**src/rtl/cpu_ctrl_pkg.sv**
```systemverilog
// rtl/cpu_ctrl_pkg.sv - shared encodings and control bundle for the pipeline control unit
package cpu_ctrl_pkg;

  localparam int CTRL_OPW = 6;

  localparam logic [CTRL_OPW-1:0] OP_RTYPE = 6'h00;
  localparam logic [CTRL_OPW-1:0] OP_J     = 6'h02;
  localparam logic [CTRL_OPW-1:0] OP_BEQ   = 6'h04;
  localparam logic [CTRL_OPW-1:0] OP_ADDI  = 6'h08;
  localparam logic [CTRL_OPW-1:0] OP_ANDI  = 6'h0C;
  localparam logic [CTRL_OPW-1:0] OP_ORI   = 6'h0D;
  localparam logic [CTRL_OPW-1:0] OP_LW    = 6'h23;
  localparam logic [CTRL_OPW-1:0] OP_SW    = 6'h2B;

  localparam logic [CTRL_OPW-1:0] FN_ADD = 6'h20;
  localparam logic [CTRL_OPW-1:0] FN_SUB = 6'h22;
  localparam logic [CTRL_OPW-1:0] FN_AND = 6'h24;
  localparam logic [CTRL_OPW-1:0] FN_OR  = 6'h25;
  localparam logic [CTRL_OPW-1:0] FN_SLT = 6'h2A;

  // ALU op codes reuse the R-type funct encoding so R-type can pass funct straight through
  localparam logic [CTRL_OPW-1:0] ALU_ADD = FN_ADD;
  localparam logic [CTRL_OPW-1:0] ALU_SUB = FN_SUB;
  localparam logic [CTRL_OPW-1:0] ALU_AND = FN_AND;
  localparam logic [CTRL_OPW-1:0] ALU_OR  = FN_OR;
  localparam logic [CTRL_OPW-1:0] ALU_SLT = FN_SLT;

  typedef enum logic [1:0] {
    PCSEL_SEQ = 2'd0,
    PCSEL_BR  = 2'd1,
    PCSEL_JMP = 2'd2
  } pc_sel_e;

  typedef struct packed {
    logic [CTRL_OPW-1:0] alu_op;
    logic                r;
    logic                i;
    logic                j;
    logic                wreg;
    logic                wmem;
    logic                from_mem;
    logic                branch;
  } ctrl_bundle_t;

  localparam ctrl_bundle_t CTRL_NOP = '0;

endpackage

```
**src/rtl/ctrl_decoder.sv**
```systemverilog
// rtl/ctrl_decoder.sv - combinational opcode/funct to control bundle decode
module ctrl_decoder
  import cpu_ctrl_pkg::*;
(
  input  logic [CTRL_OPW-1:0] opcode_i,
  input  logic [CTRL_OPW-1:0] funct_i,
  output ctrl_bundle_t        bundle_o,
  output logic                illegal_o
);

  always_comb begin
    bundle_o  = CTRL_NOP;
    illegal_o = 1'b0;
    case (opcode_i)
      OP_RTYPE: begin
        case (funct_i)
          FN_ADD, FN_SUB, FN_AND, FN_OR, FN_SLT: begin
            bundle_o.alu_op = funct_i;
            bundle_o.r      = 1'b1;
            bundle_o.wreg   = 1'b1;
          end
          default: illegal_o = 1'b1;
        endcase
      end
      OP_ADDI: begin
        bundle_o.i      = 1'b1;
        bundle_o.alu_op = ALU_ADD;
        bundle_o.wreg   = 1'b1;
      end
      OP_ANDI: begin
        bundle_o.i      = 1'b1;
        bundle_o.alu_op = ALU_AND;
        bundle_o.wreg   = 1'b1;
      end
      OP_ORI: begin
        bundle_o.i      = 1'b1;
        bundle_o.alu_op = ALU_OR;
        bundle_o.wreg   = 1'b1;
      end
      OP_LW: begin
        bundle_o.i        = 1'b1;
        bundle_o.alu_op   = ALU_ADD;
        bundle_o.wreg     = 1'b1;
        bundle_o.from_mem = 1'b1;
      end
      OP_SW: begin
        bundle_o.i      = 1'b1;
        bundle_o.alu_op = ALU_ADD;
        bundle_o.wmem   = 1'b1;
      end
      OP_BEQ: begin
        bundle_o.alu_op = ALU_SUB;
        bundle_o.branch = 1'b1;
      end
      OP_J: bundle_o.j = 1'b1;
      default: illegal_o = 1'b1;
    endcase
  end

endmodule

```
**src/rtl/pipeline_control_unit.sv**
```systemverilog
// rtl/pipeline_control_unit.sv - stage-aligned control pipeline with branch/jump redirect and squash
module pipeline_control_unit
  import cpu_ctrl_pkg::*;
#(
  parameter int OPW  = 6,
  parameter int PCSW = 2
) (
  input  logic            clk,
  input  logic            rst,
  input  logic [OPW-1:0]  opcode,
  input  logic [OPW-1:0]  funct,
  input  logic            EX_MEM_is_alu_zero,
  input  logic            is_IDEX_open,
  input  logic            is_EXMEM_open,
  input  logic            is_MEMWB_open,
  output logic [OPW-1:0]  opcode_alu,
  output logic            is_R_type,
  output logic            is_I_type,
  output logic            is_J_type,
  output logic            is_write_mem,
  output logic            is_write_reg,
  output logic            is_write_from_mem,
  output logic [PCSW-1:0] control_mux_for_PC,
  output logic            illegal_op
);

  ctrl_bundle_t dec_bundle;
  logic         dec_illegal;

  ctrl_bundle_t idex_q, idex_d;
  ctrl_bundle_t exmem_q, exmem_d;
  ctrl_bundle_t memwb_q, memwb_d;
  logic         kill_q, kill_d;
  logic         illegal_q, illegal_d;
  logic         br_taken;
  pc_sel_e      pc_sel;

  ctrl_decoder u_dec (
    .opcode_i  (CTRL_OPW'(opcode)),
    .funct_i   (CTRL_OPW'(funct)),
    .bundle_o  (dec_bundle),
    .illegal_o (dec_illegal)
  );

  assign br_taken = exmem_q.branch & EX_MEM_is_alu_zero;

  // The branch sits one stage further along than the jump, so it takes priority
  always_comb begin
    pc_sel = PCSEL_SEQ;
    if (br_taken) begin
      pc_sel = PCSEL_BR;
    end else if (idex_q.j) begin
      pc_sel = PCSEL_JMP;
    end
  end

  always_comb begin
    memwb_d   = is_MEMWB_open ? exmem_q : memwb_q;
    exmem_d   = exmem_q;
    idex_d    = idex_q;
    kill_d    = kill_q;
    illegal_d = illegal_q | (is_IDEX_open & dec_illegal);
    if (br_taken && is_EXMEM_open) begin
      exmem_d = CTRL_NOP;
      idex_d  = CTRL_NOP;
      kill_d  = 1'b1;
    end else begin
      if (is_EXMEM_open) begin
        exmem_d = idex_q;
      end
      if (is_IDEX_open) begin
        if (idex_q.j && !br_taken) begin
          idex_d = CTRL_NOP;
          kill_d = 1'b1;
        end else if (kill_q) begin
          // One fetch slot after a redirect is still wrong-path
          idex_d = CTRL_NOP;
          kill_d = 1'b0;
        end else begin
          idex_d = dec_bundle;
        end
      end
    end
  end

  always_ff @(posedge clk) begin
    if (rst) begin
      idex_q    <= CTRL_NOP;
      exmem_q   <= CTRL_NOP;
      memwb_q   <= CTRL_NOP;
      kill_q    <= 1'b0;
      illegal_q <= 1'b0;
    end else begin
      idex_q    <= idex_d;
      exmem_q   <= exmem_d;
      memwb_q   <= memwb_d;
      kill_q    <= kill_d;
      illegal_q <= illegal_d;
    end
  end

  assign opcode_alu         = OPW'(idex_q.alu_op);
  assign is_R_type          = idex_q.r;
  assign is_I_type          = idex_q.i;
  assign is_J_type          = idex_q.j;
  assign is_write_mem       = exmem_q.wmem;
  assign is_write_reg       = memwb_q.wreg;
  assign is_write_from_mem  = memwb_q.from_mem;
  assign control_mux_for_PC = PCSW'(pc_sel);
  assign illegal_op         = illegal_q;

endmodule

```
**config.mk**
```make
export PLATFORM = ihp-sg13g2
export DESIGN_NAME = pipeline_control_unit
export DESIGN_NICKNAME = d
export VERILOG_FILES = /design/src/rtl/cpu_ctrl_pkg.sv /design/src/rtl/ctrl_decoder.sv /design/src/rtl/pipeline_control_unit.sv
export SDC_FILE = /design/constraint.sdc
export NUM_CORES = 1
export LEC_CHECK = 0
export ABC_AREA = 1
export BUFFER_PORTS_ARGS = -buffer_cell sg13g2_buf_2
export CAP_MARGIN = 20
export CORE_MARGIN = 22
export CORE_UTILIZATION = 47
export CTS_CLUSTER_DIAMETER = 100
export DETAILED_ROUTE_END_ITERATION = 10
export HOLD_SLACK_MARGIN = 0.02
export PLACE_DENSITY = 0.76
export RECOVER_POWER = 25
export SLEW_MARGIN = 20
export SYNTH_ARGS = -nofsm -noshare
export SYNTH_HDL_FRONTEND = slang
export SYNTH_SLANG_ARGS = --single-unit
```
**constraint.sdc**
```tcl
create_clock -name clk -period 0.8 [get_ports clk]
set_input_delay 0.12 -clock clk [delete_from_list [all_inputs] [get_ports clk]]
set_output_delay 0.12 -clock clk [all_outputs]
set_load 0.01 [all_outputs]
```
**ihp-sg13g2_excerpts/config.mk**
```make
# Excerpt of ihp-sg13g2/config.mk
# A value set with ?= is a default, which the design's own settings replace.
export DONT_USE_CELLS += \
sg13g2_lgcp_1 \
sg13g2_sighold \
sg13g2_slgcp_1 \
sg13g2_dfrbp_2
export IO_PLACER_V ?= Metal2
export IO_PLACER_H ?= Metal3
export CORE_MARGIN ?= 17.5
export PLACE_DENSITY ?= 0.65
export MIN_ROUTING_LAYER    ?= Metal2
export MAX_ROUTING_LAYER    ?= Metal5
```
**ihp-sg13g2_excerpts/tech.lef**
```lef
# Excerpt of ihp-sg13g2/lef/sg13g2_tech.lef
LAYER Metal2
  TYPE ROUTING ;
  DIRECTION VERTICAL ;
  PITCH 0.48 ;
  WIDTH 0.20 ;
END Metal2
LAYER Metal3
  TYPE ROUTING ;
  DIRECTION HORIZONTAL ;
  PITCH 0.42 ;
  WIDTH 0.20 ;
END Metal3
LAYER Metal4
  TYPE ROUTING ;
  DIRECTION VERTICAL ;
  PITCH 0.48 ;
  WIDTH 0.20 ;
END Metal4
LAYER Metal5
  TYPE ROUTING ;
  DIRECTION HORIZONTAL ;
  PITCH 0.42 ;
  WIDTH 0.20 ;
END Metal5
# Excerpt of ihp-sg13g2/lef/sg13g2_stdcell.lef
SITE CoreSite
  CLASS CORE ;
  SIZE 0.48 BY 3.78 ;
END CoreSite
```
**ihp-sg13g2_excerpts/setRC.tcl**
```tcl
# Excerpt of ihp-sg13g2/setRC.tcl
# kohm/um and pF/um, for estimates until the routed wires are extracted.
set_layer_rc -layer Metal2 -resistance 2.53519E-03 -capacitance 1.69121E-04
set_layer_rc -layer Metal3 -resistance 1.54329E-03 -capacitance 1.82832E-04
set_layer_rc -layer Metal4 -resistance 6.31424E-04 -capacitance 1.66454E-04
set_layer_rc -layer Metal5 -resistance 6.84051E-04 -capacitance 8.57431E-05
set_wire_rc -signal -resistance 2.07259E-03 -capacitance 1.73072E-04
set_wire_rc -clock -resistance 2.48603E-03 -capacitance 1.44812E-04
```
**ihp-sg13g2_excerpts/cells.lib**
```liberty
/* An excerpt, not the whole library; the values are those that the flow read. Cells: for some kinds
   of gate, the type with the most total area after synthesis. It also covers part of the worst
   setup path after synthesis. Delay tables are given for some arcs of that path, cut to the rows
   and columns near its slews and loads. Further tables are examples, with their first few index
   points only. Everything else is left out. */
/* ihp-sg13g2/lib/sg13g2_stdcell_typ_1p20V_25C.lib */
library (sg13g2_stdcell_typ_1p20V_25C) {
  delay_model : table_lookup;
  capacitive_load_unit (1,pf);
  leakage_power_unit : "1pW";
  time_unit : "1ns";
  voltage_unit : "1V";
  nom_temperature : 25;
  nom_voltage : 1.2;
  operating_conditions (sg13g2_stdcell_typ_1p20V_25C) {
    process : 1;
    temperature : 25;
    voltage : 1.2;
  }
  power_lut_template (POWER_7x7ds1) {
    variable_1 : input_transition_time;
    variable_2 : total_output_net_capacitance;
  }
  lu_table_template (TIMING_DELAY_7x7ds1) {
    variable_1 : input_net_transition;
    variable_2 : total_output_net_capacitance;
  }
  power_lut_template (passive_POWER_7x1ds1) {
    variable_1 : input_transition_time;
  }
  cell (sg13g2_a21oi_1) {
    area : 9.072;
    cell_leakage_power : 114.477;
    pin (Y) {
      direction : "output";
      function : "!((A1*A2)+B1)";
    }
    pin (A1) {
      direction : "input";
      capacitance : 0.00301392;
    }
    pin (A2) {
      direction : "input";
      capacitance : 0.00304949;
    }
    pin (B1) {
      direction : "input";
      capacitance : 0.00287829;
    }
  }
  cell (sg13g2_dfrbpq_1) {
    area : 48.9888;
    cell_leakage_power : 510.516;
    pin (Q) {
      direction : "output";
      function : "IQ";
      timing () {
        related_pin : "CLK";
        timing_sense : non_unate;
        timing_type : rising_edge;
        cell_rise (TIMING_DELAY_7x7ds1) {
          index_1 ("0.0186, 0.0966");
          index_2 ("0.001, 0.0234");
          values ( \
            "0.156312, 0.221556", \
            "0.193883, 0.259702" \
          );
        }
      }
    }
    pin (CLK) {
      direction : "input";
      capacitance : 0.00276968;
      internal_power () {
        rise_power (passive_POWER_7x1ds1) {
          index_1 ("0.0186, 0.0966");
          values ( \
            "0.0110468, 0.0106605" \
          );
        }
      }
    }
    pin (D) {
      direction : "input";
      capacitance : 0.00141962;
    }
    pin (RESET_B) {
      direction : "input";
      capacitance : 0.00508666;
    }
    ff (IQ,IQN) {
      clear : "RESET_B'";
      clocked_on : "CLK";
      next_state : "D";
    }
  }
  cell (sg13g2_inv_1) {
    area : 5.4432;
    cell_leakage_power : 63.0032;
    pin (Y) {
      direction : "output";
      function : "!(A)";
    }
    pin (A) {
      direction : "input";
      capacitance : 0.00286745;
    }
  }
  cell (sg13g2_nand2_1) {
    area : 7.2576;
    cell_leakage_power : 81.2456;
    pin (Y) {
      direction : "output";
      function : "!(A*B)";
      timing () {
        related_pin : "A";
        timing_sense : negative_unate;
        timing_type : combinational;
        cell_rise (TIMING_DELAY_7x7ds1) {
          index_1 ("0.0186, 0.0966");
          index_2 ("0.001, 0.0234");
          values ( \
            "0.022718, 0.0868603", \
            "0.0437056, 0.129513" \
          );
        }
      }
      internal_power () {
        related_pin : "B";
        rise_power (POWER_7x7ds1) {
          index_1 ("0.0186, 0.0966, 0.174");
          index_2 ("0.001, 0.0234");
          values ( \
            "0.00191815, 0.00206323", \
            "0.00176814, 0.00192937", \
            "0.00188254, 0.00186873" \
          );
        }
      }
    }
    pin (A) {
      direction : "input";
      capacitance : 0.00288593;
    }
    pin (B) {
      direction : "input";
      capacitance : 0.00297812;
    }
  }
  cell (sg13g2_nand2_2) {
    area : 10.8864;
    pin (Y) {
      direction : "output";
      function : "!(A*B)";
      timing () {
        related_pin : "A";
        timing_sense : negative_unate;
        timing_type : combinational;
        cell_rise (TIMING_DELAY_7x7ds1) {
          index_1 ("0.0186, 0.0966");
          index_2 ("0.001, 0.0468, 0.078");
          values ( \
            "0.0204448, 0.0866931, 0.130066", \
            "0.0389719, 0.129352, 0.17423" \
          );
        }
      }
    }
    pin (A) {
      direction : "input";
      capacitance : 0.00559162;
    }
    pin (B) {
      direction : "input";
      capacitance : 0.00571313;
    }
  }
  cell (sg13g2_nand2b_2) {
    area : 14.5152;
    pin (Y) {
      direction : "output";
      function : "!(!A_N*B)";
      timing () {
        related_pin : "B";
        timing_sense : negative_unate;
        timing_type : combinational;
        cell_fall (TIMING_DELAY_7x7ds1) {
          index_1 ("0.0186, 0.0966, 0.174");
          index_2 ("0.001, 0.0468, 0.078");
          values ( \
            "0.0274965, 0.129096, 0.195818", \
            "0.0485484, 0.170376, 0.237851", \
            "0.0602434, 0.206255, 0.277839" \
          );
        }
      }
    }
    pin (A_N) {
      direction : "input";
      capacitance : 0.00219968;
    }
    pin (B) {
      direction : "input";
      capacitance : 0.00561566;
    }
  }
  cell (sg13g2_nor2_1) {
    area : 7.2576;
    cell_leakage_power : 82.9235;
    pin (Y) {
      direction : "output";
      function : "!(A+B)";
      timing () {
        related_pin : "A";
        timing_sense : negative_unate;
        timing_type : combinational;
        cell_fall (TIMING_DELAY_7x7ds1) {
          index_1 ("0.0186, 0.0966");
          index_2 ("0.001, 0.0234");
          values ( \
            "0.025147, 0.0766595", \
            "0.0514367, 0.123247" \
          );
        }
      }
    }
    pin (A) {
      direction : "input";
      capacitance : 0.00304068;
    }
    pin (B) {
      direction : "input";
      capacitance : 0.00291906;
    }
  }
  cell (sg13g2_nor2_2) {
    area : 10.8864;
    pin (Y) {
      direction : "output";
      function : "!(A+B)";
      timing () {
        related_pin : "B";
        timing_sense : negative_unate;
        timing_type : combinational;
        cell_rise (TIMING_DELAY_7x7ds1) {
          index_1 ("0.0186, 0.0966");
          index_2 ("0.001, 0.0234, 0.039");
          values ( \
            "0.0310609, 0.0993172, 0.144975", \
            "0.0515849, 0.133242, 0.179925" \
          );
        }
      }
    }
    pin (A) {
      direction : "input";
      capacitance : 0.00580332;
    }
    pin (B) {
      direction : "input";
      capacitance : 0.00560432;
    }
  }
}
```
# Cells and area after synthesis, for the excerpt's cell types

Cells by type:

| library cell                  | number | area of all instances (um^2) |
|---|---|---|
| dfrbpq_1                      | 20     | 979.8 |
| nand2_1                       | 28     | 203.2 |
| a21oi_1                       | 21     | 190.5 |
| nor2_1                        | 17     | 123.4 |
| inv_1                         | 21     | 114.3 |
| nor2_2                        | 3      | 32.7 |
| nand2_2                       | 2      | 21.8 |
| nand2b_2                      | 1      | 14.5 |
| types not in the excerpt (13) | 38     | 342.8 |
| total                         | 151    | 2,023.0 |

# Slew, load and delay along the worst setup path after synthesis

Ideal clock, no wire load.

Path type: register -> register
Clock arrival at the launching flip-flop: 0.0000 ns

Arcs:

| library cell | timing arc | transitions  | input transition (ns) | fanout | output load (pF) | arc delay (ns) |
|---|---|---|---|---|---|---|
| dfrbpq_1     | CLK -> Q   | rise -> rise | 0.0000                | 2      | 0.0088           | 0.1700 |
| nand2_2      | A -> Y     | rise -> fall | 0.0470                | 3      | 0.0112           | 0.0594 |
| nand2_2      | A -> Y     | fall -> rise | 0.0498                | 2      | 0.0086           | 0.0405 |
| nand2b_2     | B -> Y     | rise -> fall | 0.0394                | 3      | 0.0113           | 0.0572 |
| nor2_2       | B -> Y     | fall -> rise | 0.0495                | 10     | 0.0308           | 0.1347 |
| nand3_1      | B -> Y     | rise -> fall | 0.1451                | 2      | 0.0059           | 0.1234 |
| nand2_1      | A -> Y     | fall -> rise | 0.0865                | 1      | 0.0030           | 0.0485 |
| nor2_1       | A -> Y     | rise -> fall | 0.0368                | 1      | 0.0055           | 0.0425 |
| nor2_2       | B -> Y     | fall -> rise | 0.0315                | 1      | 0.0014           | 0.0358 |

Arrival time: 0.7118 ns
Data required time: 0.6816 ns
Path slack: -0.0302 ns

==> metrics.txt <==
Root Buffer buf_2; mux contribution to synthesized area 0%; Area Overhead vs Synth 38.0%; Vias 1,157; Fin Clk Skew 0.00629 ns; Unique masters post-synth 21; Yosys top cell area share 48.4%; count leader, synth nand2_1; Worst EP required 0.86 ns; setup repair after global routing missed its margin yes; fillers 228; post-route setup TNS -0.747 ns; warnings from Yosys 1; Pwr Density 673 nW/um^2; number of global-route vias before repair 1,189; maxcap violations 0; worst slew pin tran 0.207 ns; CTS Buffer Depth 2; ANT nets after route 0; share of cells above drive strength 1 26.3%; clock network fraction of design power 17.5%; clk slew on worst S/H paths 0.06 ns; Util after Layout 66.6%; drt total wl 4500 um; outcome complete, but fails checks; Post-Layout Cell Count 236; HP Class input port to register; area fraction in compound gates after synthesis 12.3%; CP startpoint kind register; CTS H-tree lvls 2; DIE HEIGHT 110 um; area of the multi-input gates 891 um^2; main combinational cell family by area after synthesis simple AND/OR/NAND/NOR gates; Yosys top cell by area dfrbpq_1; die area 12,000 um^2; Die W 110 um; core footprint 4190 um^2; Well Taps 0; Final Critical Period 0.912 ns; DRC viols 0; Final Max Tran Viols 0; Tot GR Track Use 5.64%; largest net degree at the start of global routing 9; starting density of the core 48.2%; Setup crit end kind register; antenna cells 0; Post-synth top cells nand2_1 (28), a21oi_1 (21), inv_1 (21), dfrbpq_1 (20), nor2_1 (17); first-pass GRT wire length 7490 um; sw frac 16.6%; Largest register FFs 5; Place WS -0.151 ns; Sw Pwr 312 uW; post-synthesis simple-gate area fraction 29.6%; post-synthesis cell area 2020 um^2; fin nets 256; VDD IR max 6.91 mV; max frequency 1.10 GHz; kind of critical path register to register; first-pass iteration count of the detailed router 4; top_reg_cell synth dfrbpq_1; hold bufs inserted after CTS 0; xor/xnor share of the synthesized area 0%; Placed Cells incl. Taps 227; Critical Path Fanout Max 7; Arr. time, crit path 0.97 ns; I/O pins 33; initial antenna violation count 0; Placer Congestion 0.523; Internal 1.57 mW; Seq/Total Area, Yosys 48.4%; setup ws final -0.112 ns; row cnt 17; Hold Fails Final Rpt 0; HPWL Detailed 3830 um; Pleak 99.9 nW; CTS Sinks 20; combinational share of power 9.7%; Setup Viol. Count Final 12; main area contributors after synthesis dfrbpq_1 (48%), nand2_1 (10%), a21oi_1 (9.4%), nor2_1 (6.1%), inv_1 (5.7%); Reg power frac 72.8%; register area 983 um^2; PortBufs 31; drt wl/cell 19.1 um; Overflow after GRT 0; worst-skew pair later-pin latency 0.19 ns; fin area 2790 um^2; CTS tree done; number of DRC markers in iteration 0 108; Area after DPL 2650 um^2; total power 1.88 mW; failing checks setup timing; syn_area_per_cell 13.4 um^2; FF+latch count, synth 20; cts bufs inserted 5; worst hold margin 0.0766 ns; pins over their fanout limit 0; Final period util 114%; Mapped Cells 151; vias per cell 4.90; Slew HR 91.8%
path summary, 6_finish.rpt:
path	start	endpoint	slack, ns	cells past startpoint
worst max-delay path	exmem_q[0]$_SDFFE_PP0P_	opcode_alu[3]$_SDFFE_PP0P_	-0.11	7
worst min-delay path	rst	kill_q$_SDFFE_PP0P_	0.08	2
worst max register to register	exmem_q[0]$_SDFFE_PP0P_	opcode_alu[3]$_SDFFE_PP0P_	-0.11	7
worst min register to register	illegal_op$_SDFF_PP0_	illegal_op$_SDFF_PP0_	0.30	2
cell type report:
cell class / count / area share, %
multi-input cells: 99 / 31.9
repair buffers: 70 / 21.5
inverters: 21 / 4.29
flip-flops and latches: 20 / 35.2
tie cells: 21 / 5.46
clock buffers: 5 / 1.62
power groups by stage:
stage               registers, mW  clock network, mW  logic, mW
finish                       1.37              0.329      0.182
global route                 1.37              0.384      0.204
CTS                          1.37              0.344      0.176
detailed placement           1.39                  0      0.169
global placement             1.39                  0      0.161
floorplan                    1.39                  0     0.0714
what timing repair did:
action | 4_1_cts | 5_1_grt
pin swaps | 9 | 8
resized for setup | 13 | 5
setup buffers | 3 | 3
cloned | 0 | 0
endpoints found under the setup margin | 17 | 18
critical path: stages (launching register included):
cell	delay, ns
dfrbpq_2	0.20
nand2_2	0.05
nand2_2	0.04
nand2b_2	0.06
nor2_2	0.12
buf_1	0.11
nand3b_1	0.11
a21oi_1	0.10
routing by layer:
layer	track usage, %	vias to the layer above	wire, um
Metal2	15.7	486	2650
Metal5	0	-	0
Metal1	-	640	-
Metal3	7.88	31	1700
Metal4	0	0	157
cell families (layout without fill, tap and decap cells):
| group | count (synthesis) | in the layout |
|---|---|---|
| buffers and inverters | 30 | 96 |
| other | 2 | 21 |
| flip-flops | 20 | 20 |
| AO/OA/AOI/OAI | 27 | 27 |
| AND/OR/NAND/NOR | 72 | 72 |
cell usage in the layout, fill, tap and decap left out, drive strengths merged:
| cell type | instances |
|---|---|
| a22oi | 2 |
| inv | 21 |
| nand3b | 1 |
| dfrbpq | 20 |
| tiehi | 20 |
| nand2b | 2 |
| nand2 | 30 |
| a21oi | 21 |
| nor2b | 4 |
| nor3 | 4 |
| buf | 75 |
| nand4 | 3 |
| tielo | 1 |
| nor2 | 20 |
| nand3 | 8 |
| o21ai | 4 |
No activity file was read; power rests on OpenSTA's default activity.
